==> src/rtl/pong_pkg.sv <==
// Shared types and constants for the Pong match sequencer.
package pong_pkg;

  // Encoded values are visible on o_state, so they are pinned explicitly.
  typedef enum logic [2:0] {
    StIdle   = 3'd0,
    StServe  = 3'd1,
    StPlay   = 3'd2,
    StPaused = 3'd3,
    StPoint  = 3'd4,
    StOver   = 3'd5
  } state_e;

  localparam logic [7:0] KEY_START   = 8'd103;  // 'g'
  localparam logic [7:0] KEY_RESTART = 8'd98;   // 'b'
  localparam logic [7:0] KEY_PAUSE   = 8'd112;  // 'p'

  localparam int unsigned SCORE_W = 4;

endpackage

==> src/rtl/pong_key_event.sv <==
// Turns a level-held keyboard byte into a single-cycle event on a new press of KEY.
module pong_key_event #(
  parameter logic [7:0] KEY = 8'd0
) (
  input  logic       i_CLK,
  input  logic       i_RST_N,
  input  logic [7:0] i_key_byte,
  output logic       o_event
);

  logic [7:0] r_prev_byte;

  // Remember last cycle's byte so a held key fires only once.
  always_ff @(posedge i_CLK or negedge i_RST_N) begin
    if (!i_RST_N) begin
      r_prev_byte <= 8'd0;
    end else begin
      r_prev_byte <= i_key_byte;
    end
  end

  assign o_event = (i_key_byte == KEY) && (r_prev_byte != KEY);

endmodule

==> src/rtl/pong_game_ctrl.sv <==
// Match sequencer: keyboard events and score pulses drive the Pong game state machine.
module pong_game_ctrl
  import pong_pkg::*;
#(
  parameter logic [7:0]  START_KEY    = KEY_START,
  parameter logic [7:0]  RESTART_KEY  = KEY_RESTART,
  parameter logic [7:0]  PAUSE_KEY    = KEY_PAUSE,
  parameter int unsigned WIN_SCORE    = 7,
  parameter int unsigned SERVE_FRAMES = 60,
  parameter int unsigned POINT_FRAMES = 90
) (
  input  logic               i_CLK,
  input  logic               i_RST_N,
  input  logic               i_frame_tick,
  input  logic [7:0]         i_key_byte,
  input  logic               i_p1_scored,
  input  logic               i_p2_scored,
  output logic               o_ball_run,
  output logic               o_ball_hold,
  output logic               o_serve_dir,
  output logic [SCORE_W-1:0] o_p1_score,
  output logic [SCORE_W-1:0] o_p2_score,
  output logic               o_game_over,
  output logic               o_winner,
  output logic [2:0]         o_state
);

  localparam int unsigned MAX_FRAMES = (SERVE_FRAMES > POINT_FRAMES) ? SERVE_FRAMES : POINT_FRAMES;
  localparam int unsigned TIMER_W    = $clog2(MAX_FRAMES + 1);

  localparam logic [TIMER_W-1:0] SERVE_LOAD = TIMER_W'(SERVE_FRAMES);
  localparam logic [TIMER_W-1:0] POINT_LOAD = TIMER_W'(POINT_FRAMES);
  localparam logic [TIMER_W-1:0] TIMER_ONE  = TIMER_W'(1);
  localparam logic [SCORE_W-1:0] WIN_VAL    = SCORE_W'(WIN_SCORE);
  localparam logic [SCORE_W-1:0] SCORE_ONE  = SCORE_W'(1);

  state_e             r_state;
  logic [TIMER_W-1:0] r_timer;
  logic [SCORE_W-1:0] r_p1_score;
  logic [SCORE_W-1:0] r_p2_score;
  logic               r_serve_dir;
  logic               r_winner;

  logic               w_start_ev;
  logic               w_restart_ev;
  logic               w_pause_ev;
  logic [SCORE_W-1:0] w_p1_inc;
  logic [SCORE_W-1:0] w_p2_inc;

  pong_key_event #(.KEY(START_KEY)) u_start_ev (
    .i_CLK      (i_CLK),
    .i_RST_N    (i_RST_N),
    .i_key_byte (i_key_byte),
    .o_event    (w_start_ev)
  );

  pong_key_event #(.KEY(RESTART_KEY)) u_restart_ev (
    .i_CLK      (i_CLK),
    .i_RST_N    (i_RST_N),
    .i_key_byte (i_key_byte),
    .o_event    (w_restart_ev)
  );

  pong_key_event #(.KEY(PAUSE_KEY)) u_pause_ev (
    .i_CLK      (i_CLK),
    .i_RST_N    (i_RST_N),
    .i_key_byte (i_key_byte),
    .o_event    (w_pause_ev)
  );

  assign w_p1_inc = r_p1_score + SCORE_ONE;
  assign w_p2_inc = r_p2_score + SCORE_ONE;

  // Game FSM with its frame timer and score registers; restart overrides everything.
  always_ff @(posedge i_CLK or negedge i_RST_N) begin
    if (!i_RST_N) begin
      r_state     <= StIdle;
      r_timer     <= '0;
      r_p1_score  <= '0;
      r_p2_score  <= '0;
      r_serve_dir <= 1'b0;
      r_winner    <= 1'b0;
    end else if (w_restart_ev) begin
      r_state     <= StIdle;
      r_timer     <= '0;
      r_p1_score  <= '0;
      r_p2_score  <= '0;
      r_serve_dir <= 1'b0;
      r_winner    <= 1'b0;
    end else begin
      case (r_state)
        StIdle: begin
          if (w_start_ev) begin
            r_state    <= StServe;
            r_timer    <= SERVE_LOAD;
            r_p1_score <= '0;
            r_p2_score <= '0;
          end
        end
        StServe: begin
          if (i_frame_tick) begin
            if (r_timer == TIMER_ONE) begin
              r_state <= StPlay;
              r_timer <= '0;
            end else begin
              r_timer <= r_timer - TIMER_ONE;
            end
          end
        end
        StPlay: begin
          // p1 wins a simultaneous score; any score drops a same-cycle pause.
          if (i_p1_scored) begin
            r_p1_score  <= w_p1_inc;
            r_serve_dir <= 1'b0;
            if (w_p1_inc == WIN_VAL) begin
              r_state  <= StOver;
              r_winner <= 1'b0;
            end else begin
              r_state <= StPoint;
              r_timer <= POINT_LOAD;
            end
          end else if (i_p2_scored) begin
            r_p2_score  <= w_p2_inc;
            r_serve_dir <= 1'b1;
            if (w_p2_inc == WIN_VAL) begin
              r_state  <= StOver;
              r_winner <= 1'b1;
            end else begin
              r_state <= StPoint;
              r_timer <= POINT_LOAD;
            end
          end else if (w_pause_ev) begin
            r_state <= StPaused;
          end
        end
        StPaused: begin
          if (w_pause_ev) begin
            r_state <= StPlay;
          end
        end
        StPoint: begin
          if (i_frame_tick) begin
            if (r_timer == TIMER_ONE) begin
              r_state <= StServe;
              r_timer <= SERVE_LOAD;
            end else begin
              r_timer <= r_timer - TIMER_ONE;
            end
          end
        end
        StOver: begin
          if (w_start_ev) begin
            r_state    <= StServe;
            r_timer    <= SERVE_LOAD;
            r_p1_score <= '0;
            r_p2_score <= '0;
            r_winner   <= 1'b0;
          end
        end
        default: begin
          r_state <= StIdle;
        end
      endcase
    end
  end

  // Ball control is decoded from the state register only, never from inputs.
  assign o_ball_run  = (r_state == StPlay);
  assign o_ball_hold = (r_state == StIdle) || (r_state == StServe) ||
                       (r_state == StPoint) || (r_state == StOver);
  assign o_game_over = (r_state == StOver);
  assign o_serve_dir = r_serve_dir;
  assign o_p1_score  = r_p1_score;
  assign o_p2_score  = r_p2_score;
  assign o_winner    = r_winner;
  assign o_state     = r_state;

endmodule

==> config.mk <==
export PLATFORM = asap7
export DESIGN_NAME = pong_game_ctrl
export DESIGN_NICKNAME = d
export VERILOG_FILES = /design/src/rtl/pong_pkg.sv /design/src/rtl/pong_key_event.sv /design/src/rtl/pong_game_ctrl.sv
export SDC_FILE = /design/constraint.sdc
export NUM_CORES = 1
export LEC_CHECK = 0
export ABC_AREA = 1
export BUFFER_PORTS_ARGS = -buffer_cell BUFx2_ASAP7_75t_R
export CAP_MARGIN = 20
export CORE_ASPECT_RATIO = 1.5
export CORE_MARGIN = 1
export CORE_UTILIZATION = 50
export CORNER = BC
export CTS_BUF_LIST = BUFx16f_ASAP7_75t_R
export DETAILED_ROUTE_END_ITERATION = 6
export GPL_TIMING_DRIVEN = 1
export PLACE_DENSITY = 0.8
export SKIP_CTS_REPAIR_TIMING = 1
export SYNTH_ARGS = -nofsm -noshare
export SYNTH_HDL_FRONTEND = slang
export SYNTH_SLANG_ARGS = --single-unit
==> constraint.sdc <==
# times in ps, capacitances in fF
create_clock -name i_CLK -period 250 [get_ports i_CLK]
set_input_delay 50 -clock i_CLK [delete_from_list [all_inputs] [get_ports i_CLK]]
set_output_delay 50 -clock i_CLK [all_outputs]
set_load 1 [all_outputs]
### Yosys cells after proc, flatten, opt, wreduce, memory -nomap -nowiden

Index checks and enable logic that the tools add are counted.

| cells by class | value |
|---|---|
| div/mod/pow operators | 0 |
| equality and inequality tests | 30 |
| shifts and indexed selects | 0 |
| bitwise operators | 0 |
| $mul | 0 |
| order comparisons | 0 |
| $add $sub $neg | 3 |
| muxes and demuxes | 43 |
| reductions and logical operators | 19 |

Operator list:

| kind | count |
|---|---|
| $mux 7 | 10 |
| $mux 3 | 10 |
| $pmux 7 s4 | 1 |
| $eq 8x7->1 const B | 3 |
| $mux 4 | 6 |
| $ne 8x7->1 const B | 3 |
| $ne 3x2->1 const B | 7 |
| $pmux 4 s2 | 2 |
| $pmux 3 s5 | 1 |
| $reduce_and 7->1 | 2 |
| $mux 1 | 12 |
| $ne 4x3->1 const B | 3 |
| $ne 3x1->1 const B | 3 |
| $reduce_bool 3->1 | 3 |
| $add 4x1->4 const B | 2 |
| $eq 4x3->1 const B | 2 |
| $ne 4x2->1 const B | 2 |
| $eq 7x1->1 const B | 1 |
| $sub 7x1->7 const B | 1 |
| $eq 3x2->1 const B | 2 |
| $eq 3x3->1 const B | 2 |
| $ne 5x3->1 const B | 1 |
| $reduce_and 5->1 | 1 |
| $reduce_bool 5->1 | 1 |
| 10 further kinds | 14 |

| word-level totals | value |
|---|---|
| flip-flop bits (word level) | 28 |
| memory bits (read-only) | 0 |
| bits in writable memories | 0 |
| word-level logic and storage cells | 102 |
| bits in latches | 0 |
| memories kept | 0 |

### Depth between registers and ports, before layout

Gate-level depths: netlist (run 1).

| depth | value |
|---|---|
| depth in word-level cells | 7 |
| mapped depth | 11 |

### Modules after synthesis

From an unflattened synthesis (run 1), not the netlist that was laid out.

| unflattened totals | value |
|---|---|
| cells, all modules | 294 |
| area total of the unflattened synthesis | 39.774 µm² |

By module, submodules not included:

| module | cells an instance | area an instance (µm²) | times used | seq. area each (µm²) |
|---|---|---|---|---|
| pong_game_ctrl | 206 | 25.107 | 1 | 7.582 |
| pong_key_event at u_pause_ev ... | 30 | 4.943 | 2 | 3.033 |
| pong_key_event at u_start_ev | 28 | 4.782 | 1 | 3.033 |

### Worst setup path before layout (run 1)

OpenSTA, ideal clock, no wires.

| path | value |
|---|---|
| path type | register to register |
| start point | register r_state[2], in the netlist o_state[2] |
| end point | register r_timer[6] |
| arrival time | 198.2 ps |
| period minus slack after synthesis | 213.2 ps |
| buffers on the path | 0 |
| library setup time | 14.9 ps |
| stages on the path, launching flop included | 9 |
| path slack | 36.8 ps |
| path through | DFFASRHQNx1 > INVx4 > NAND2x2 > AO21x2 > AOI21x1 > AOI22x1 > NAND2x2 > OAI21x1 > NAND2x2 |

| between the ends | value |
|---|---|
| word-level cells in the longest chain between the ends | 4 |
| elaborated cells between the ends (all ways) | 16 |
| classes of those cells | eq/ne (10); mux (2); reduce/logical (4) |

Ends and longest elaborated chain:

| what | RTL line | text |
|---|---|---|
| from (decl) | pong_game_ctrl.sv:37 | `state_e r_state;` |
| from (signal assigned) | pong_game_ctrl.sv:77 | `r_state <= StIdle;` |
| from (signal assigned) | pong_game_ctrl.sv:84 | `r_state <= StIdle;` |
| from (signal assigned) | pong_game_ctrl.sv:94 | `r_state <= StServe;` |
| $eq 3x3->1 or $logic_not 3->1 (tied branches) | pong_game_ctrl.sv:91 | `case (r_state)` |
| $reduce_or 2->1 (no source line) | - |  |
| $ne 3x1->1 (no source line), or another cell as far along | - |  |
| $reduce_and 7->1 (no source line) or $mux 7 (tied branches) | - |  |
| to (signal assigned) | pong_game_ctrl.sv:106 | `r_timer <= r_timer - TIMER_ONE;` |
| to (signal assigned) | pong_game_ctrl.sv:147 | `r_timer <= r_timer - TIMER_ONE;` |
| to (decl) | pong_game_ctrl.sv:38 | `logic [TIMER_W-1:0] r_timer;` |

Parallel ways exist; a longest one is shown, timed or not.
A chain may end at the register's enable or synchronous reset.

### Worst setup path in the final report (run 1)

| path | value |
|---|---|
| start point | register r_state[2], in the netlist o_state[2] |
| end point | register r_timer[2] |

The elaborated chain is that of the path after synthesis.

==> metrics.yaml, run 1 <==
cts_tree: "built"
die_y_um: 12.4
n_antenna_cell: 0
swShare: 0.498
hold_end: "u_pause_ev.r_prev_byte[1]"
power.leakage_uw: 0.0236
hold_class: "input pin to flop"
grt_max_degree: 29
drt_iter0_markers: 13
fin_crit_ps: 228
crit_slowest_cell: "DFFASRHQNx1"
dp_hpwl_um: 522
yosysSeqAreaShare: 0.296
synth_cell_types: 30
wl_m2_um: 184
area_growth_pct: 18.7
arrival_ps: 243
fin_nets: 357
clkPwrFrac: 0.134
wl_um: 600
crit_top_cell: "NAND2x2"
startpoint_type: "flop"
vias: 2349
combPwrFrac: 0.658
rsz0062_at_grt: "false"
numClockSinks: 28
rr_startpoint: "o_state[2]"
grt_pass1_wl_mm: 1.04
seqPwrFrac: 0.208
fill_cells: 389
dp_cells: 415
io_pins: 29
fin_skew_ps: 2.78
maxSlewHeadroom: 0.673
outcome: "completed"
yosys_warnings: 1
drv_slew: 0
power_uw: 1270
internal_power_uw: 637
chipWidth_um: 8.91
syn-cell-area_um2: 35.8
path_class: "flop to flop"
synth_seq_cells: 28
finalCritPeriodShare: 0.912
std_cell_rows: 38
cp.required_ps: 265
cts_max_level: 1
r2r.worst_path.cells: 8
fin_setup_tns_ps: 0
drt.antenna.violating_nets: 0
dr_wl_m3_um: 365
end_kind: "flop"
multi_input_area_um2: 22.4
cp_max_fo: 7
cts_buffers: 3
ff2ff_setup_slack_ps: 22
clk_latency_ps: 31
port_buffers: 28
min_from: "i_key_byte[1]"
p_per_area_nw_per_um2: 29800
async_flop_share: 1.00
final_common_cell: "NAND2x1"
net-switching-power_uw: 632
drive_above_1_share: 0.292
slowest_delay_ps: 63
clock_path_buffers: 2
grt_util_all_layers: 0.0747
synth_ff_type: "DFFASRHQNx1"
final_cell_mix: "NAND2x1 (47), INVx1 (39), OAI21x1 (38)"
die_area_um2: 110
setup_viol: 0
initial_core_util: 0.509
via_per_inst: 5.62
hold_viol_final: 0
core_area_um2: 70.4
wl_m4_um: 27
grt_pass1_vias: 2373
route.detailed.drc: 0
rr_endpoint: "r_timer[2]"
routabilityCongestion: 0.578
routedWlPerCell_um: 1.44
path_buf_inv: 1
crit_family: "compound AO/OA/AOI/OAI gates"
tightest_slew_ps: 105
clkTransAtPathRegs_ps: 10
maxCapViolCount: 0
final-seq-area_um2: 10.6
instances_no_fill: 418
grt-ovfl-total: 0
avgSynthCellArea_um2: 0.128
hold_depth: 1
firstDrtPassIters: 3
ir_drop_mv: 6.29
max_freq_mhz: 4380
clockRootBuffer: "BUFx16f"
crit_chain: "INVx4 > NAND2x2 > AO21x2 > AOI21x1 > AOI22x1 > NAND2x2 > OAI21x1 > NAND2x2"
synthCells: 280
==> flip-flops by register name, indices dropped and copies added, names as in the netlist <==
register,count
o_p1_score,4
o_p2_score,4
o_serve_dir,1
o_state,3
o_winner,1
r_timer,7
u_pause_ev.r_prev_byte,8
==> cells by family after synthesis <==
| family | count (synthesis) | share of synthesized area |
|---|---|---|
| compound gates | 62 | 0.197 |
| xor+xnor | 7 | 0.0313 |
| buf+inv | 51 | 0.0765 |
| flops | 28 | 0.296 |
| other cells | 1 | 0.00122 |
| simple gates | 131 | 0.398 |
==> worst max path at each step <==
| stage | cells after the start | from | endpoint | slack, ps |
|---|---|---|---|---|
| 2_1_floorplan | 8 | o_state[2] | r_timer[6] | 37 |
| 3_3_place_gp | 10 | i_key_byte[0] | r_timer[3] | 24 |
| 3_5_place_dp | 10 | i_key_byte[0] | r_timer[3] | 22 |
| 4_1_cts | 8 | u_pause_ev.r_prev_byte[2] | r_timer[3] | 22 |
| 5_1_grt | 9 | u_pause_ev.r_prev_byte[7] | r_timer[3] | 13 |
| 6_report | 8 | o_state[2] | r_timer[2] | 22 |
==> power by group through the flow <==
| stage | Combinational, µW | Sequential, µW | Clock [µW] |
|---|---|---|---|
| 6_report | 835 | 264 | 169 |
| 5_1_grt | 876 | 268 | 175 |
| 4_1_cts | 840 | 265 | 171 |
| 3_5_place_dp | 838 | 267 | 0 |
| 3_3_place_gp | 833 | 266 | 0 |
| 2_1_floorplan | 740 | 254 | 0 |
==> area by class of cell <==
class	instances	share of cell area
tap	76	0.0521
tie	28	0.0288
clock buffer	3	0.0226
multi-input combinational	200	0.527
inverter	48	0.0556
timing repair buffer	35	0.0638
sequential	28	0.250
==> Yosys cell counts (2+ instances only) <==
master | n | area (µm²)
NOR2x1 | 25 | 2.19
AND2x2 | 9 | 0.787
NAND3x1 | 9 | 1.44
DFFASRHQNx1 | 28 | 10.6
OA21x2 | 2 | 0.204
AOI21x1 | 11 | 1.28
INVx1 | 39 | 1.71
NOR3x1 | 2 | 0.321
OR2x6 | 2 | 0.350
AND3x1 | 2 | 0.175
OR4x1 | 3 | 0.306
AO21x1 | 7 | 0.612
INVx2 | 6 | 0.350
OAI21x1 | 38 | 4.43
BUFx6f | 2 | 0.292
NAND2x1 | 47 | 4.11
NOR2x2 | 12 | 1.75
NAND2x2 | 18 | 2.62
XOR2x2 | 7 | 1.12
==> per-layer routing <==
metal,vias up,GRT usage,part of all wire
M1,972,-,-
M2,1284,0.129,0.31
M5,0,0.0251,0.038
M7,-,0,0
M6,0,0,0
M4,20,0.0167,0.045
M3,73,0.186,0.61
==> stage by stage <==
stage	hold slack [ps]	instance area, µm²	util	setup WS (ps)
6_report	21.4	42.5	0.604	21.9
5_1_grt	21.4	42.5	0.604	13.2
4_1_cts	20.6	42.5	0.604	21.6
3_5_place_dp	46.0	41.6	0.591	22.2
3_3_place_gp	44.7	41.6	0.591	24.1
2_1_floorplan	33.1	37.0	-	36.8
(Power assumes the default switching activity.)
==> inputs of run 2 (changes only) <==
Settings changed: REMOVE_ABC_BUFFERS from default to 1.
Clock period 250 ps to 278 ps, I/O delays scaled along.
==> run 2 against run 1 <==
Net effect:
- register-to-register slack better by 16 ps
- critical path type unchanged
- sequential cell count stayed put
- highest routed layer unchanged
- first-iteration DRC count increased to 4.4 times the previous value
- clock skew rose by 0.66 ps
- sequential share of layout area grew 0.10 points
==> metrics.yaml, run 2 (synthesis gave the netlist of run 1 again) <==
crit_top_cell: "NOR2x1"
finalCritPeriodShare: 0.862  # -0.0499
dpl_cell_area_um2: 41.3  # -0.56%
fill_cells: 406  # +4.4%
cts_tree: "built"
core_area_um2: 70.4  # unchanged
clkTransAtPathRegs_ps: 15  # +5 ps
fin_skew_ps: 3.44  # +0.656 ps
p_per_area_nw_per_um2: 26700  # -10%
drv_slew: 0  # unchanged
path_buf_inv: 1  # unchanged
combPwrFrac: 0.650  # -0.008
cts_max_level: 1  # unchanged
drive_above_1_share: 0.290  # -0.00208
wl_m4_um: 37  # +37%
area_growth_pct: 18.2
wl_m2_um: 185  # +0.54%
slowest_delay_ps: 51  # -12 ps
end_kind: "flop"
crit_slowest_cell: "DFFASRHQNx1"
chipWidth_um: 8.91  # unchanged
path_class: "flop to flop"
dr_wl_m3_um: 358  # -1.9%
n_antenna_cell: 0  # unchanged
maxSlewHeadroom: 0.713  # +0.0401
hold_viol_final: 0  # unchanged
largest_reg_flops: 8  # unchanged
max_freq_mhz: 4170  # -4.9%
setup_viol: 0  # unchanged
cp.required_ps: 293  # +28 ps
cts_buffers: 3  # unchanged
io_pins: 29  # unchanged
grt_pass1_wl_mm: 1.05  # +1.5%
fin_util: 0.602  # -0.00249
hold_class: "input pin to flop"
ir_drop_mv: 6.81  # +8.3%
clockRootBuffer: "BUFx16f"
net-switching-power_uw: 570  # -9.9%
grt_pass1_vias: 2407  # +1.4%
tightest_slew_ps: 91.8  # -12.8 ps
outcome: "completed"
arrival_ps: 255  # +12 ps
final_common_cell: "NAND2x1"
swShare: 0.504  # +0.00552
clk_latency_ps: 32  # about the same
clock_path_buffers: 2  # unchanged
port_buffers: 28  # unchanged
startpoint_type: "flop"
vias: 2342  # -0.30%
fin_crit_ps: 240  # +11.7 ps
crit_chain: "INVx1 > NOR2x1 > NAND2x1 > NOR2x1 > OAI21x1 > NOR2x2 > AOI21x1 > NAND3x1 > NAND2x2"
route.detailed.drc: 0  # unchanged
rr_startpoint: "u_pause_ev.r_prev_byte[3]"
initial_core_util: 0.509  # unchanged
multi_input_area_um2: 22.4  # unchanged
std_cell_rows: 38  # unchanged
pre_cts_ws_ps: 29.8  # +7.64 ps
grt_util_all_layers: 0.0750  # +0.000299
finalInstanceArea_um2: 42.3  # -0.41%
routedWlPerCell_um: 1.44  # +0.41%
fin_nets: 355  # -0.56%
crit_start: "u_pause_ev.r_prev_byte[3]"
grt_max_degree: 29  # unchanged
clkPwrFrac: 0.138  # +0.004
regMostFlops: "u_pause_ev.r_prev_byte"
instances_no_fill: 417  # -0.24%
power.leakage_uw: 0.0233  # -1.2%
via_per_inst: 5.62  # about the same
seqPwrFrac: 0.211  # +0.003
top_regs: "u_pause_ev.r_prev_byte: 8 flops, r_timer: 7 flops"
ff2ff_setup_slack_ps: 38  # +16 ps
numClockSinks: 28  # unchanged
rsz0062_at_grt: "false"
drt_iter0_markers: 57  # +44
wl_um: 601  # +0.17%
min_from: "i_key_byte[1]"
fin_setup_tns_ps: 0  # unchanged
firstDrtPassIters: 2  # -1
final-seq-area_um2: 10.6  # unchanged
maxCapViolCount: 0  # unchanged
internal_power_uw: 561  # -12%
die_y_um: 12.4  # unchanged
crit_family: "simple AND/OR/NAND/NOR gates"
die_area_um2: 110  # unchanged
cp_max_fo: 7  # unchanged
final_cell_mix: "NAND2x1 (47), INVx1 (39), OAI21x1 (38)"
worst_slack_ps: 38.2  # +16.3 ps
dp_hpwl_um: 520  # -0.50%
dp_cells: 413  # -0.48%
routabilityCongestion: 0.566  # -2.2%
drt.antenna.violating_nets: 0  # unchanged
grt-ovfl-total: 0  # unchanged
==> run 2: cell types whose count changed in the layout (fill, tap and decap cells not counted) <==
cell,before,now
BUFx3,6,5
BUFx6f,1,0
INVx2,6,7
==> run 2: path summary, 6_finish.rpt <==
kind                                             endpoint  cells past startpoint
worst max-delay path                           r_timer[5]                      9
worst min-delay path            u_pause_ev.r_prev_byte[1]                      1
worst max register to register                 r_timer[5]                      9
worst min register to register                   o_winner                      3
max in group asynchronous                      o_state[1]                      1
min in group asynchronous                   o_p1_score[3]                      1
==> run 2: layout make-up <==
cell class                      count  area share
Multi-Input combinational cell    200       0.530
Sequential cell                    28       0.251
Timing Repair Buffer               33      0.0585
Inverter                           48      0.0558
Tap cell                           76      0.0523
Tie cell                           28      0.0289
Clock buffer                        3      0.0227
Clock inverter                      1     0.00138
==> run 2: routing by layer <==
metal | GRT usage | vias up | part of all wire
M6 | 0 | 0 | 0
M5 | 0.0262 | 0 | 0.033
M4 | 0.0155 | 20 | 0.062
M7 | 0 | - | 0
M1 | - | 969 | -
M3 | 0.179 | 76 | 0.60
M2 | 0.139 | 1277 | 0.31
==> run 2: worst reg2reg max path, delay by kind of cell, from the launching register on <==
| family | cells | stage delay (ps) |
|---|---|---|
| compound gates | 2 | 75 |
| flops | 1 | 51 |
| simple gates | 6 | 85 |
| buf+inv | 1 | 12 |
==> run 2: metrics by stage <==
stage / power, µW / hold slack, ps
finish: 1130 / 24.5
global route: 1180 / 24.2
CTS: 1140 / 27.1
detailed placement: 980 / 45.0
global placement: 971 / 44.6
floorplan: 882 / 38.7
==> run 2: power groups by stage <==
stage	registers (µW)	logic, µW	clock network [µW]
after floorplan	236	645	0
after global placement	241	730	0
after CTS	240	740	157
final	239	736	156
after global routing	242	772	162
after detailed placement	242	738	0
==> inputs of run 3 (changes only) <==
Settings changed: ABC_AREA 1 to default, PLACE_DENSITY 0.8 to 0.82.
Clock period 278 ps to 290 ps, I/O delays scaled along.
==> run 3 against run 2 <==
Net effect:
- wire length decreased by 15%
- die area is 22% lower
- largest power group unchanged
- non-clock buffer count fell by 3
- worst hold slack better by 3.2 ps
- via count down 14%
- global-route usage up 0.15 points
- critical path depth shrank 5
- area after synthesis decreased by 27%
- largest cell class unchanged
==> metrics.yaml, run 3 <==
grt_util_all_layers: 0.0765  # +0.00151
endpoint: "o_ball_run"
dp_hpwl_um: 390  # -25%
ir_drop_mv: 15.0  # +120%
vias: 2007  # -14%
synth_top_area_cell: "DFFASRHQNx1"
clkTransAtPathRegs_ps: 10  # -5 ps
instances_no_fill: 319  # -24%
rr_startpoint: "u_pause_ev.r_prev_byte[1]"
numClockSinks: 28  # unchanged
crit_start: "o_state[1]"
fin_crit_ps: 237
yosysSeqAreaShare: 0.403  # +0.107
grt-ovfl-total: 0  # unchanged
dp_cells: 315  # -24%
rr_endpoint: "r_timer[3]"
grt_pass1_vias: 1961  # -19%
hold_viol_final: 0  # unchanged
power.leakage_uw: 0.0162  # -30%
maxSlewHeadroom: 0.713  # about the same
routabilityCongestion: 0.519  # -8.3%
path_class: "flop to output pin"
syn-cell-area_um2: 26.3  # -27%
tightest_slew_ps: 91.9  # +0.101 ps
wl_um: 511  # -15%
drive_above_1_share: 0.294  # +0.00380
cts_buffers: 3  # unchanged
avgSynthCellArea_um2: 0.130  # +1.3%
synth_cell_types: 32  # +6.7%
io_pins: 29  # unchanged
startpoint_type: "flop"
async_flop_share: 1.00  # unchanged
fin_skew_ps: 2.21  # -1.23 ps
yosys_warnings: 1  # unchanged
synth.most_common_cell: "INVx1"
via_per_inst: 6.29  # +12%
end_kind: "output pin"
clockRootBuffer: "BUFx16f"
outcome: "completed"
routedWlPerCell_um: 1.60  # +11%
wl_m2_um: 160  # -14%
arrival_ps: 179  # -77 ps
synthTopCellsByArea: "DFFASRHQNx1 (40%), AO21x1 (7.3%), INVx1 (5.3%), AND3x1 (5.0%), OA21x2 (3.5%)"
port_buffers: 28  # unchanged
fin_setup_tns_ps: 0  # unchanged
synth_ff_type: "DFFASRHQNx1"
chipWidth_um: 7.92  # -11%
max_freq_mhz: 4230
cp.required_ps: 232  # -61 ps
cts_tree: "built"
synthCells: 203  # -28%
top_regs: "u_pause_ev.r_prev_byte: 8 flops, r_timer: 7 flops"
area_growth_pct: 21.1
initial_core_util: 0.517  # +0.00837
hold_class: "input pin to flop"
ff2ff_setup_slack_ps: 60  # +21 ps
p_per_area_nw_per_um2: 27700  # +3.8%
core_area_um2: 50.9  # -28%
wl_m4_um: 45  # +22%
std_cell_rows: 32  # -16%
yosysTopAreaCellShare: 0.403  # +0.107
drv_slew: 0  # unchanged
setup_viol: 0  # unchanged
grt_max_degree: 29  # unchanged
final_common_cell: "INVx1"
synth_common_cells: "INVx1 (32), DFFASRHQNx1 (28), AO21x1 (22)"
clk_latency_ps: 30  # about the same
cp_max_fo: 10  # +3
finalInstanceArea_um2: 31.9  # -25%
clock_path_buffers: 2  # unchanged
maxCapViolCount: 0  # unchanged
die_y_um: 10.9  # -12%
cts_max_level: 1  # unchanged
fin_nets: 269  # -24%
drt.antenna.violating_nets: 0  # unchanged
largest_reg_flops: 8  # unchanged
n_antenna_cell: 0  # unchanged
die_area_um2: 86.2  # -22%
synth_seq_cells: 28  # unchanged
grt_pass1_wl_um: 838  # -20%
r2r.worst_path.cells: 7  # -2
dpl_cell_area_um2: 30.8  # -25%
finalCritPeriodShare: 0.816
firstDrtPassIters: 2  # unchanged
finalHoldWorstSlack_ps: 27.7  # +3.17 ps
route.detailed.drc: 0  # unchanged
final_cell_mix: "INVx1 (32), BUFx2 (28), DFFASRHQNx1 (28), TIEHIx1 (28), AO21x1 (22)"
regMostFlops: "u_pause_ev.r_prev_byte"
dr_wl_m3_um: 284  # -21%
rsz0062_at_grt: "false"
drt_iter0_markers: 46  # -19%
[run 3: cell types whose count changed in the layout (fill, tap and decap cells not counted), sizes merged, moves of 13 or more]
cell and change:
NAND2 -56, OAI21 -33, NOR2 -30, AO21 +16, AND3 +13, INV -13
[run 3: area by class of cell]
type,instances,area (µm²)
Inverter,35,1.57
Clock buffer,3,0.962
Sequential cell,28,10.6
Multi-Input combinational cell,130,13.3
Fill cell,271,19.0
Clock inverter,1,0.0729
Timing Repair Buffer,30,2.22
Tap cell,64,1.87
Tie cell,28,1.22
[run 3: worst min path at each step]
stage,slack [ps],end,cells past startpoint,start
after floorplan,37,o_winner,1,o_winner
after global placement,38,o_winner,1,o_winner
after detailed placement,38,o_winner,1,o_winner
after CTS,27,u_pause_ev.r_prev_byte[7],1,i_key_byte[7]
after global routing,28,u_pause_ev.r_prev_byte[7],1,i_key_byte[7]
final,28,u_pause_ev.r_prev_byte[6],1,i_key_byte[6]
[run 3: worst max-delay path, cell delays in order (launching register included)]
cell and delay [ps]:
DFFASRHQNx1 61, INVx2 21, AND3x1 25, BUFx3 22, BUFx2 17
[run 3: per-layer routing]
layer | part of all wire | track usage | vias up
M2 | 0.31 | 0.143 | 1120
M1 | - | - | 773
M5 | 0.041 | 0.0296 | 0
M7 | 0 | 0 | -
M6 | 0 | 0 | 0
M3 | 0.56 | 0.173 | 94
M4 | 0.088 | 0.0226 | 20
[run 3: through the flow]
step | utilization | worst slack, ps | total power, µW
finish | 0.627 | 53.3 | 883
detailed placement | 0.606 | 50.8 | 731
floorplan | - | 54.0 | 655
global route | 0.627 | 48.1 | 911
CTS | 0.627 | 53.7 | 883
global placement | 0.606 | 52.5 | 729
[run 3: where the power goes]
part | total [µW] | internal (µW) | leakage, µW | switching [µW]
registers | 222 | 172 | 0.00312 | 49.9
clock network | 150 | 96.4 | 0.00103 | 53.9
logic | 511 | 267 | 0.0121 | 244
total | 883 | 536 | 0.0162 | 348
[run 3: cells by family (layout without fill, tap and decap cells)]
family                    count (synthesis)  after routing  synth area share
AOI/OAI and AO/OA                        57             57             0.238
xor gates and xnor gates                  4              4            0.0244
buffers and inverters                    44             69            0.0881
DFF                                      28             28             0.403
other                                     1             28           0.00166
and+or+nand+nor                          69             69             0.245
